**src/rtl/vga_timing_pkg.sv**
```systemverilog
// Default 640x480@60 VGA timing constants and TinyVGA Pmod byte packing shared by the sync generator.
package vga_timing_pkg;

   localparam int unsigned H_DISPLAY = 640;
   localparam int unsigned H_FRONT   = 16;
   localparam int unsigned H_SYNC    = 96;
   localparam int unsigned H_BACK    = 48;
   localparam int unsigned V_DISPLAY = 480;
   localparam int unsigned V_FRONT   = 10;
   localparam int unsigned V_SYNC    = 2;
   localparam int unsigned V_BACK    = 33;

   localparam int unsigned H_TOTAL = H_DISPLAY + H_FRONT + H_SYNC + H_BACK;
   localparam int unsigned V_TOTAL = V_DISPLAY + V_FRONT + V_SYNC + V_BACK;

   localparam int unsigned CNT_W   = 10;
   localparam int unsigned FRAME_W = 8;
   localparam int unsigned PMOD_W  = 8;

   // TinyVGA Pmod pin order: {hsync, b0, g0, r0, vsync, b1, g1, r1}
   localparam int unsigned UO_HSYNC = 7;
   localparam int unsigned UO_B0    = 6;
   localparam int unsigned UO_G0    = 5;
   localparam int unsigned UO_R0    = 4;
   localparam int unsigned UO_VSYNC = 3;
   localparam int unsigned UO_B1    = 2;
   localparam int unsigned UO_G1    = 1;
   localparam int unsigned UO_R1    = 0;

   function automatic logic [PMOD_W-1:0] pmod_pack(input logic hs, input logic vs,
                                                   input logic [1:0] r, input logic [1:0] g,
                                                   input logic [1:0] b);
      logic [PMOD_W-1:0] p;
      p           = '0;
      p[UO_HSYNC] = hs;
      p[UO_B0]    = b[0];
      p[UO_G0]    = g[0];
      p[UO_R0]    = r[0];
      p[UO_VSYNC] = vs;
      p[UO_B1]    = b[1];
      p[UO_G1]    = g[1];
      p[UO_R1]    = r[1];
      return p;
   endfunction

endpackage

```
**src/rtl/vga_axis_counter.sv**
```systemverilog
// One timing axis: wrap counter with registered sync decode and next-state active/start decodes.
module vga_axis_counter
   import vga_timing_pkg::*;
#(
   parameter int unsigned TOTAL      = H_TOTAL,
   parameter int unsigned SYNC_START = H_DISPLAY + H_FRONT,
   parameter int unsigned SYNC_END   = H_DISPLAY + H_FRONT + H_SYNC - 1,
   parameter int unsigned ACTIVE     = H_DISPLAY
) (
   input  logic             clk,
   input  logic             rst_n,
   input  logic             en_i,
   output logic [CNT_W-1:0] cnt_o,
   output logic             wrap_c_o,
   output logic             active_d_c_o,
   output logic             start_d_c_o,
   output logic             sync_o
);

   logic [CNT_W-1:0] cnt_q, cnt_d;
   logic             sync_q, sync_d;
   logic             wrap;

   // Next count plus decodes of that next value, so the parent can register strobes in step.
   always_comb begin
      wrap         = (cnt_q == CNT_W'(TOTAL - 1));
      cnt_d        = cnt_q;
      if (en_i) begin
         cnt_d = wrap ? '0 : cnt_q + CNT_W'(1);
      end
      sync_d       = (cnt_d >= CNT_W'(SYNC_START)) && (cnt_d <= CNT_W'(SYNC_END));
      active_d_c_o = (cnt_d < CNT_W'(ACTIVE));
      start_d_c_o  = (cnt_d == '0);
      wrap_c_o     = wrap;
   end

   always_ff @(posedge clk or negedge rst_n) begin
      if (!rst_n) begin
         cnt_q  <= '0;
         sync_q <= (SYNC_START == 0);
      end else begin
         cnt_q  <= cnt_d;
         sync_q <= sync_d;
      end
   end

   assign cnt_o  = cnt_q;
   assign sync_o = sync_q;

endmodule

```
**src/rtl/vga_sync_gen.sv**
```systemverilog
// VGA timing generator: pixel/line counters, registered strobes, frame counter and blanked Pmod output byte.
module vga_sync_gen
   import vga_timing_pkg::*;
#(
   parameter int unsigned H_DISPLAY        = vga_timing_pkg::H_DISPLAY,
   parameter int unsigned H_FRONT          = vga_timing_pkg::H_FRONT,
   parameter int unsigned H_SYNC           = vga_timing_pkg::H_SYNC,
   parameter int unsigned H_BACK           = vga_timing_pkg::H_BACK,
   parameter int unsigned V_DISPLAY        = vga_timing_pkg::V_DISPLAY,
   parameter int unsigned V_FRONT          = vga_timing_pkg::V_FRONT,
   parameter int unsigned V_SYNC           = vga_timing_pkg::V_SYNC,
   parameter int unsigned V_BACK           = vga_timing_pkg::V_BACK,
   parameter int unsigned SYNC_ACTIVE_HIGH = 0
) (
   input  logic               clk,
   input  logic               rst_n,
   input  logic               ena,
   input  logic [1:0]         r_in,
   input  logic [1:0]         g_in,
   input  logic [1:0]         b_in,
   output logic [CNT_W-1:0]   pix_x,
   output logic [CNT_W-1:0]   pix_y,
   output logic               display_on,
   output logic               frame_start,
   output logic               line_start,
   output logic [FRAME_W-1:0] frame_cnt,
   output logic [PMOD_W-1:0]  uo_out
);

   localparam int unsigned H_TOT = H_DISPLAY + H_FRONT + H_SYNC + H_BACK;
   localparam int unsigned V_TOT = V_DISPLAY + V_FRONT + V_SYNC + V_BACK;
   localparam int unsigned H_SS  = H_DISPLAY + H_FRONT;
   localparam int unsigned V_SS  = V_DISPLAY + V_FRONT;
   localparam logic        SYNC_INV = (SYNC_ACTIVE_HIGH == 0);

   logic h_wrap, h_active_d, h_start_d, h_sync;
   logic v_wrap, v_active_d, v_start_d, v_sync;
   logic v_en;

   logic [FRAME_W-1:0] frame_cnt_q, frame_cnt_d;
   logic               display_on_q, display_on_d;
   logic               frame_start_q, frame_start_d;
   logic               line_start_q, line_start_d;
   logic [PMOD_W-1:0]  uo_q, uo_d;
   logic [1:0]         r_bl, g_bl, b_bl;

   assign v_en = ena & h_wrap;

   vga_axis_counter #(
      .TOTAL     (H_TOT),
      .SYNC_START(H_SS),
      .SYNC_END  (H_SS + H_SYNC - 1),
      .ACTIVE    (H_DISPLAY)
   ) u_h (
      .clk         (clk),
      .rst_n       (rst_n),
      .en_i        (ena),
      .cnt_o       (pix_x),
      .wrap_c_o    (h_wrap),
      .active_d_c_o(h_active_d),
      .start_d_c_o (h_start_d),
      .sync_o      (h_sync)
   );

   vga_axis_counter #(
      .TOTAL     (V_TOT),
      .SYNC_START(V_SS),
      .SYNC_END  (V_SS + V_SYNC - 1),
      .ACTIVE    (V_DISPLAY)
   ) u_v (
      .clk         (clk),
      .rst_n       (rst_n),
      .en_i        (v_en),
      .cnt_o       (pix_y),
      .wrap_c_o    (v_wrap),
      .active_d_c_o(v_active_d),
      .start_d_c_o (v_start_d),
      .sync_o      (v_sync)
   );

   // Output byte is built from the pre-edge counter state, so syncs and colour share one cycle of lag.
   always_comb begin
      frame_cnt_d   = frame_cnt_q;
      if (v_en && v_wrap) begin
         frame_cnt_d = frame_cnt_q + FRAME_W'(1);
      end
      display_on_d  = h_active_d & v_active_d;
      frame_start_d = h_start_d & v_start_d;
      line_start_d  = h_start_d;
      r_bl          = display_on_q ? r_in : 2'b00;
      g_bl          = display_on_q ? g_in : 2'b00;
      b_bl          = display_on_q ? b_in : 2'b00;
      uo_d          = pmod_pack(h_sync ^ SYNC_INV, v_sync ^ SYNC_INV, r_bl, g_bl, b_bl);
   end

   always_ff @(posedge clk or negedge rst_n) begin
      if (!rst_n) begin
         frame_cnt_q   <= '0;
         display_on_q  <= 1'b1;
         frame_start_q <= 1'b1;
         line_start_q  <= 1'b1;
         uo_q          <= pmod_pack(SYNC_INV, SYNC_INV, 2'b00, 2'b00, 2'b00);
      end else if (ena) begin
         frame_cnt_q   <= frame_cnt_d;
         display_on_q  <= display_on_d;
         frame_start_q <= frame_start_d;
         line_start_q  <= line_start_d;
         uo_q          <= uo_d;
      end
   end

   assign frame_cnt   = frame_cnt_q;
   assign display_on  = display_on_q;
   assign frame_start = frame_start_q;
   assign line_start  = line_start_q;
   assign uo_out      = uo_q;

endmodule

```
**config.mk**
```make
export PLATFORM = asap7
export DESIGN_NAME = vga_sync_gen
export DESIGN_NICKNAME = d
export VERILOG_FILES = /design/src/rtl/vga_timing_pkg.sv /design/src/rtl/vga_axis_counter.sv /design/src/rtl/vga_sync_gen.sv
export SDC_FILE = /design/constraint.sdc
export NUM_CORES = 1
export LEC_CHECK = 0
export BUFFER_PORTS_ARGS = -buffer_cell BUFx2_ASAP7_75t_R
export CAP_MARGIN = 10
export CORE_ASPECT_RATIO = 0.6
export CORE_MARGIN = 1.5
export CORE_UTILIZATION = 41
export CORNER = BC
export DETAILED_ROUTE_END_ITERATION = 12
export GPL_TIMING_DRIVEN = 1
export PLACE_DENSITY = 0.63
export SLEW_MARGIN = 20
export SYNTH_ARGS = -nofsm -noshare
export SYNTH_HDL_FRONTEND = slang
export SYNTH_SLANG_ARGS = --single-unit
```
**constraint.sdc**
```tcl
# times in ps, capacitances in fF
create_clock -name clk -period 280 [get_ports clk]
set_clock_uncertainty 20 [all_clocks]
set_input_delay 56 -clock clk [delete_from_list [all_inputs] [get_ports clk]]
set_output_delay 56 -clock clk [all_outputs]
set_load 2 [all_outputs]
```
==> results of run 1 <==
-- cells in the final DEF, fill, tap and decap left out, drive strengths merged --
cell       instances
AO31               1
OA21               4
BUF               78
OR2                1
TIEHI             41
OR5                7
DFFASRHQN         41
NAND2              7
AO22               6
AO221              1
INV               51
AO32               2
NOR2               8
OA31               1
OAI21              3
AND5               7
OR4               11
AOI21              3
OA22               1
AND2               8
AO21               5
NAND3              3
NOR3               2
XNOR2             19
AND4               3
AND3               4
OA211              1
OR3               10
-- cells by family (layout without fill, tap and decap cells) --
kind of cell / after synthesis / after routing / share of synthesized area
simple gates: 71 / 71 / 0.228
xor+xnor: 19 / 19 / 0.0944
flops: 41 / 41 / 0.477
compound gates: 28 / 28 / 0.105
buf+inv: 59 / 129 / 0.0940
other cells: 1 / 41 / 0.00134
-- through the flow --
step | power, mW | cell area [µm²] | std cells
after detailed placement | 0.715 | 40.6 | 371
after CTS | 0.855 | 41.4 | 379
after global placement | 0.715 | 40.6 | 371
after global routing | 0.882 | 41.4 | 379
after floorplan | 0.589 | 34.4 | 259
final | 0.851 | 41.4 | 379
-- metal layers --
metal | vias up | track usage | part of all wire
M6 | 0 | 0 | 0
M2 | 1344 | 0.160 | 0.44
M4 | 28 | 0.0329 | 0.13
M1 | 904 | - | -
M5 | 0 | 0.0178 | 0.030
M3 | 180 | 0.105 | 0.41
M7 | - | 0 | 0
-- where the power goes --
group          internal [mW]  switching (mW)
combinational          0.200           0.217
sequential             0.251          0.0412
clock                 0.0631          0.0789
-- how the worst min path moves through the flow --
stage | startpoint | end | slack [ps] | depth (start not counted)
6_report | g_in[1] | uo_out[1] | 2 | 2
5_1_grt | g_in[1] | uo_out[1] | 0.7 | 2
4_1_cts | b_in[0] | uo_out[6] | 2 | 2
3_5_place_dp | line_start | line_start | 18 | 1
3_3_place_gp | line_start | line_start | 18 | 1
2_1_floorplan | rst_n | display_on | 10 | 0
-- registers in the layout, summed over array words and instances (netlist names) --
signal and flops:
display_on 1, u_h.cnt_o 10, uo_out 8, line_start 1
u_v.cnt_o 10, u_h.sync_o 1, frame_start 1, u_v.sync_o 1
frame_cnt 8
-- cell type report --
| class | count | area, µm² |
|---|---|---|
| clock buffers | 6 | 0.685 |
| multi-input cells | 118 | 13.9 |
| well taps | 50 | 1.46 |
| fillers | 439 | 35.9 |
| inverters | 49 | 2.23 |
| clock inverters | 2 | 0.160 |
| flip-flops and latches | 41 | 15.5 |
| tie cells | 41 | 1.79 |
| repair buffers | 72 | 5.61 |
-- worst register-to-register path, stage delays in order, from the launching register on --
cell,delay [ps]
DFFASRHQNx1,47
OR4x2,35
BUFx3,18
OR3x1,29
OR3x1,25
XNOR2x2,22
INVx2,9
AND5x2,28
AND4x2,26
==> impl_metrics.ini, run 1 <==
[yosys]
synth_ff_type = DFFASRHQNx1
yosysTopAreaCellShare = 0.477
yosysMostFrequentCell = INVx1
netlist_area_um2 = 32.6
ys_seq_elements = 41
synth_top_area_cell = DFFASRHQNx1
syn_area_per_cell_um2 = 0.149
seq_area_frac_synth = 0.477
syn_inst = 219
synthArstFlopShare = 1.00
synthDistinctLibCells = 37
synthTopCellsByArea = DFFASRHQNx1, XNOR2x2, INVx1, OR4x1, OR5x1
synth_common_cells = INVx1, DFFASRHQNx1, XNOR2x2
yosys_warnings = 1

[clocking]
path_clk_slew_ps = 20
postCtsSetupRepairBufs = 0
cts_resized = 0
clkLatencyLatePin_ps = 44
clockBufferDepth = 2
cts_tree = done
cts-root-buf = BUFx4
hold_buffers = 0
htree_levels = 2
cts_num_sinks = 41
numCtsBuffers = 5

[sta]
slew_headroom = 0.634
rsz0062_at_grt = no
post-route-min-period_ps = 272
tns_ps = 0
slew_viol_final = 0
worst_pin_slew_ps = 117
setup_slack_ps = 8.47
fin_crit_sh = 0.970
holdWs_ps = 2.10
setup_violations = 0
finalHoldViolations = 0
timing.fmax_mhz = 3680

[critical_path]
reg2regPathDepth = 8
cp.required_ps = 290
startpoint = u_h.cnt_o[1]
reg2reg_from = u_h.cnt_o[1]
cp_top_family = simple AND/OR/NAND/NOR gates
cp-endpoint = u_v.sync_o
slowest_delay_ps = 47
cp.arrival_ps = 282
worstSetupStartpointType = flop
critical_path_class = reg -> reg
path_buf_inv = 2
endpoint_kind = flop
r2r-end = u_v.sync_o
r2r_slack_ps = 8
cp_max_fo = 5
crit_path_top_delay_cell = DFFASRHQNx1
critical_path.cell_chain = OR4x2 -> BUFx3 -> OR3x1 -> OR3x1 -> XNOR2x2 -> INVx2 -> AND5x2 -> AND4x2
path_depth = 8
worst_path_most_repeated_cell = OR3x1

[global_route]
grt_pass1_wl_um = 1160
grt_pass1_vias = 2243
track_usage = 0.0640
overflow = 0
grt_max_degree = 33

[min_path]
hold_class = in -> reg

[power]
powerDensity_nw_per_um2 = 20500
p_leak_nw = 21.5
peakVddDrop_v = 0.00400

[routing]
drc_errors = 0
wl_um = 737
wl_per_cell_um = 1.94
wl_m2_um = 321
dr.pass1.iters = 5
m4_length_um = 93
drt-vias-per-instance = 6.48
vias = 2456
wl_m3_um = 301
first_iter_violations = 43
drtAntennaViolNets = 0

[layout]
finish.utilization = 0.536
layout.nets = 337
diodes = 0
drive_gt1_frac = 0.380
area_delta_synth_final_pct = 27.1

[place]
port_buffers = 47
routabilityCongestion = 0.553
pre_cts_ws_ps = 11.9
dp_hpwl_um = 592

[job]
max_cap_viol_count = 0

[floorplanning]
rows = 25
die_h_um = 9.91
ioPinCount = 48
core_area_um2 = 77.3
start_util = 0.422
die_w_um = 14.5
die_area_um2 = 144

[run_status]
status = finished, final reports clean
Power figures use the tool's default switching activity.
==> run 2, diff against run 1 <==
--- a/config.mk
+++ b/config.mk
@@ -13,7 +13,7 @@
 export CORNER = BC
 export DETAILED_ROUTE_END_ITERATION = 12
 export GPL_TIMING_DRIVEN = 1
-export PLACE_DENSITY = 0.63
+export PLACE_DENSITY = 0.65
 export SLEW_MARGIN = 20
 export SYNTH_ARGS = -nofsm -noshare
 export SYNTH_HDL_FRONTEND = slang
==> run 2 against run 1 <==
Net effect: register-to-register slack worse by 4 ps; sequential power hardly changed; power is 0.99% lower; count of clock-buffer cells in the layout stayed put; critical path depth is 1 lower; wire length is 2.4% lower; non-clock buffer count is 3 lower; largest cell class unchanged; sequential share of layout area is 0.21 points higher; largest power group unchanged; flip-flop and latch count stayed put; critical path type unchanged; design area is 0.56% lower; setup slack worse by 4.3 ps.
==> impl_metrics.ini, run 2 (same netlist as run 1, synthesis figures left out) <==
[sta]
setup_violations = 0
post-route-min-period_ps = 276
slew_viol_final = 0
setup_slack_ps = 4.15
slew_headroom = 0.649
tns_ps = 0
fin_crit_sh = 0.985
timing.fmax_mhz = 3630
worst_pin_slew_ps = 112
finalHoldViolations = 0
rsz0062_at_grt = no

[layout]
multi_input_area_um2 = 13.9
diodes = 0
layout.nets = 334
drive_gt1_frac = 0.372
final_common_cell = BUFx2
fillers = 409
final_cell_mix = BUFx2, INVx1, DFFASRHQNx1, TIEHIx1, BUFx3
regArea_um2 = 15.5
area_delta_synth_final_pct = 26.4

[global_route]
track_usage = 0.0622
overflow = 0
grt_max_degree = 31
grt_pass1_vias = 2152
grt_pass1_wl_um = 1120

[critical_path]
reg2reg_from = u_h.cnt_o[1]
slowest_delay_ps = 47
r2r-end = u_v.sync_o
reg2regPathDepth = 7
cp.arrival_ps = 285
endpoint_kind = flop
critical_path.cell_chain = OR4x2 -> OR4x2 -> OR4x1 -> XNOR2x1 -> INVx2 -> AND5x2 -> AND4x2
worst_path_most_repeated_cell = OR4x2
crit_path_top_delay_cell = DFFASRHQNx1
cp_max_fo = 6
r2r_slack_ps = 4
critical_path_class = reg -> reg
cp.required_ps = 289
worstSetupStartpointType = flop

[floorplanning]
start_util = 0.422
die_h_um = 9.91
rows = 25
core_area_um2 = 77.3
die_w_um = 14.5
die_area_um2 = 144
ioPinCount = 48

[min_path]
hold_class = in -> reg
min_from = r_in[0]
hold_depth = 2
whs_endpoint = uo_out[4]

[clocking]
cts_num_sinks = 41
cts_resized = 0
path_clk_slew_ps = 17
cts-root-buf = BUFx4
numCtsBuffers = 5
clkLatencyLatePin_ps = 43
clockBufferDepth = 2
htree_levels = 2
hold_buffers = 0
cts_tree = done
postCtsSetupRepairBufs = 0

[run_status]
status = finished, final reports clean

[place]
pre_cts_ws_ps = 7.90
routabilityCongestion = 0.522
dp_hpwl_um = 570
port_buffers = 47

[routing]
wl_m3_um = 287
wl_per_cell_um = 1.92
wl_um = 719
drt-vias-per-instance = 6.46
vias = 2424
wl_m2_um = 317
drtAntennaViolNets = 0
first_iter_violations = 47
drc_errors = 0
m4_length_um = 86
dr.pass1.iters = 3

[power]
p_leak_nw = 21.3
powerDensity_nw_per_um2 = 20500
peakVddDrop_v = 0.00433

[job]
max_cap_viol_count = 0
==> run 2: changes by cell type in the layout (fill, tap and decap cells not counted), sizes merged <==
| cell | before | now |
|---|---|---|
| BUF | 78 | 75 |
| INV | 51 | 50 |
==> run 2: worst max-delay path by stage <==
stage,startpoint,slack [ps],cells past startpoint,endpoint
3_5_place_dp,u_h.cnt_o[1],8,7,u_v.sync_o
4_1_cts,u_h.cnt_o[1],5,7,u_v.sync_o
5_1_grt,u_h.cnt_o[1],1,7,u_v.sync_o
6_report,u_h.cnt_o[1],4,7,u_v.sync_o
3_3_place_gp,u_h.cnt_o[1],11,7,u_v.sync_o
2_1_floorplan,ena,6,8,u_v.sync_o
==> run 2: final cells by class <==
cell class | instances | share of cell area
Clock buffer | 6 | 0.0181
Clock inverter | 1 | 0.00177
Inverter | 49 | 0.0542
Multi-Input combinational cell | 118 | 0.338
Sequential cell | 41 | 0.377
Tap cell | 50 | 0.0354
Tie cell | 41 | 0.0435
Timing Repair Buffer | 69 | 0.131
==> run 2: power by group <==
part	switching [mW]	total [mW]	internal [mW]
Sequential	0.0426	0.294	0.251
Clock	0.0737	0.143	0.0688
Combinational	0.213	0.406	0.193
==> run 2: critical path, delay by kind of cell (launching register included) <==
family	cells	cell delay [ps]
buffers and inverters	1	9
AND/OR/NAND/NOR	5	164
flip-flops	1	47
XOR/XNOR	1	21
==> run 2: through the flow <==
stage | cell area, µm² | power (mW) | hold slack [ps] | std cells | utilization
2_1_floorplan | 34.4 | 0.589 | 10.2 | 259 | -
3_3_place_gp | 40.4 | 0.704 | 18.3 | 368 | 0.522
3_5_place_dp | 40.4 | 0.706 | 18.8 | 368 | 0.522
4_1_cts | 41.2 | 0.846 | 2.84 | 375 | 0.533
5_1_grt | 41.2 | 0.873 | 1.76 | 375 | 0.533
6_report | 41.2 | 0.843 | 3.86 | 375 | 0.533
==> run 2: layer usage <==
metal / part of all wire / track usage
M2: 0.44 / 0.165
M3: 0.40 / 0.0957
M4: 0.12 / 0.0252
M5: 0.038 / 0.0221
M6: 0 / 0
M7: 0 / 0
==> run 3, diff against run 2 <==
--- a/config.mk
+++ b/config.mk
@@ -14,7 +14,9 @@
 export DETAILED_ROUTE_END_ITERATION = 12
 export GPL_TIMING_DRIVEN = 1
 export PLACE_DENSITY = 0.65
+export SETUP_SLACK_MARGIN = 5.0
 export SLEW_MARGIN = 20
 export SYNTH_ARGS = -nofsm -noshare
 export SYNTH_HDL_FRONTEND = slang
 export SYNTH_SLANG_ARGS = --single-unit
+export TNS_END_PERCENT = 10
==> run 3 against run 2 <==
Net effect: sequential share of layout area decreased by 0.080 points; combinational power about the same; via count rose by 0.62%; wire length fell by 0.28%; power rose by 0.27%; sequential power about the same; flip-flop and latch count did not move; non-clock buffer count grew 1; critical endpoint unchanged; largest cell class unchanged.
==> impl_metrics.ini, run 3 (same netlist as run 1, synthesis figures left out) <==
[layout]
area_delta_synth_final_pct = 26.7
final_common_cell = BUFx2
drive_gt1_frac = 0.374
final_cell_mix = BUFx2, INVx1, DFFASRHQNx1, TIEHIx1, BUFx3
layout.nets = 335
diodes = 0
final_cells = 376

[sta]
setup_violations = 0
timing.fmax_mhz = 3730
holdWs_ps = 3.93
slew_headroom = 0.656
post-route-min-period_ps = 268
finalHoldViolations = 0
rsz0062_at_grt = no
tns_ps = 0
worst_pin_slew_ps = 110
fin_crit_sh = 0.958
slew_viol_final = 0

[routing]
routed.top_layer = M5
wl_m2_um = 318
wl_m3_um = 284
drt-vias-per-instance = 6.49
drc_errors = 0
wl_um = 717
drtAntennaViolNets = 0
vias = 2439
first_iter_violations = 45
m4_length_um = 86
wl_per_cell_um = 1.91
dr.pass1.iters = 3

[critical_path]
worstSetupStartpointType = flop
reg2reg_from = u_h.cnt_o[1]
r2r_slack_ps = 12
reg2regPathDepth = 7
cp.required_ps = 289
critical_path_class = reg -> reg
cp.arrival_ps = 278
cp_max_fo = 6
endpoint_kind = flop
r2r-end = u_v.sync_o

[clocking]
cts_resized = 0
path_clk_slew_ps = 17
clockBufferDepth = 2
clkLatencyLatePin_ps = 43
cts_tree = done
numCtsBuffers = 5
htree_levels = 2
hold_buffers = 0
cts-root-buf = BUFx4
cts_num_sinks = 41

[global_route]
grt_pass1_wl_um = 1120
track_usage = 0.0622
grt_pass1_vias = 2152
overflow = 0
grt_max_degree = 31

[floorplanning]
die_h_um = 9.91
rows = 25
start_util = 0.422
die_area_um2 = 144
ioPinCount = 48
core_area_um2 = 77.3
die_w_um = 14.5

[place]
placed_cells = 368
port_buffers = 47
dp_hpwl_um = 570
routabilityCongestion = 0.522

[power]
p_sw_frac = 0.391
p_leak_nw = 21.5
power_frac_clock = 0.169
p_switching_mw = 0.330
powerDensity_nw_per_um2 = 20500
peakVddDrop_v = 0.00431
p_seq_frac = 0.348
p_comb_frac = 0.484
intPower_mw = 0.515

[run_status]
status = finished, final reports clean

[job]
max_cap_viol_count = 0

[min_path]
min_from = r_in[0]
hold_class = in -> reg
hold_depth = 2
whs_endpoint = uo_out[4]
-- run 3: final cells by class --
type | count | area, µm²
fill | 408 | 36.0
inverter | 49 | 2.23
clock inverter | 1 | 0.0729
multi-input combinational | 118 | 13.9
timing repair buffer | 70 | 5.50
tap | 50 | 1.46
sequential | 41 | 15.5
tie | 41 | 1.79
clock buffer | 6 | 0.744
-- run 3: stage by stage --
step | setup WS [ps] | util | power, mW | cell area (µm²)
after floorplan | 5.65 | - | 0.589 | 34.4
final | 11.7 | 0.534 | 0.845 | 41.3
after detailed placement | 7.90 | 0.522 | 0.706 | 40.4
after CTS | 5.13 | 0.533 | 0.846 | 41.2
after global routing | 7.36 | 0.534 | 0.875 | 41.3
after global placement | 10.8 | 0.522 | 0.704 | 40.4
-- run 3: power by group through the flow --
stage | Clock [mW] | Combinational (mW) | Sequential (mW)
finish | 0.142 | 0.409 | 0.294
global placement | 0 | 0.405 | 0.299
floorplan | 0 | 0.295 | 0.294
global route | 0.152 | 0.426 | 0.296
detailed placement | 0 | 0.407 | 0.299
CTS | 0.144 | 0.408 | 0.294
-- run 3: worst max path at each step --
stage,from,end,slack [ps],cells after the start
detailed placement,u_h.cnt_o[1],u_v.sync_o,8,7
CTS,u_h.cnt_o[1],u_v.sync_o,5,7
floorplan,ena,u_v.sync_o,6,8
global placement,u_h.cnt_o[1],u_v.sync_o,11,7
finish,u_h.cnt_o[1],u_v.sync_o,12,7
global route,u_h.cnt_o[3],u_v.sync_o,7,7
-- run 3: critical path: stages, from the launching register on --
cell and delay (ps):
DFFASRHQNx1 47, OR4x2 39, OR4x2 37, OR4x1 28
XNOR2x1 20, INVx2 9, AND5x2 29, AND4x2 25
-- run 3: repair_timing --
action / 4_1_cts / 5_1_grt
endpoints found under the hold margin: 0 / 0
setup buffers: 0 / 1
setup endpoints to repair: 0 / 1
-- run 3: layer usage --
layer  up-vias  GRT usage
M3         185     0.0957
M6           0          0
M2        1322      0.165
M4          33     0.0252
M7           -          0
M1         899          -
M5           0     0.0221
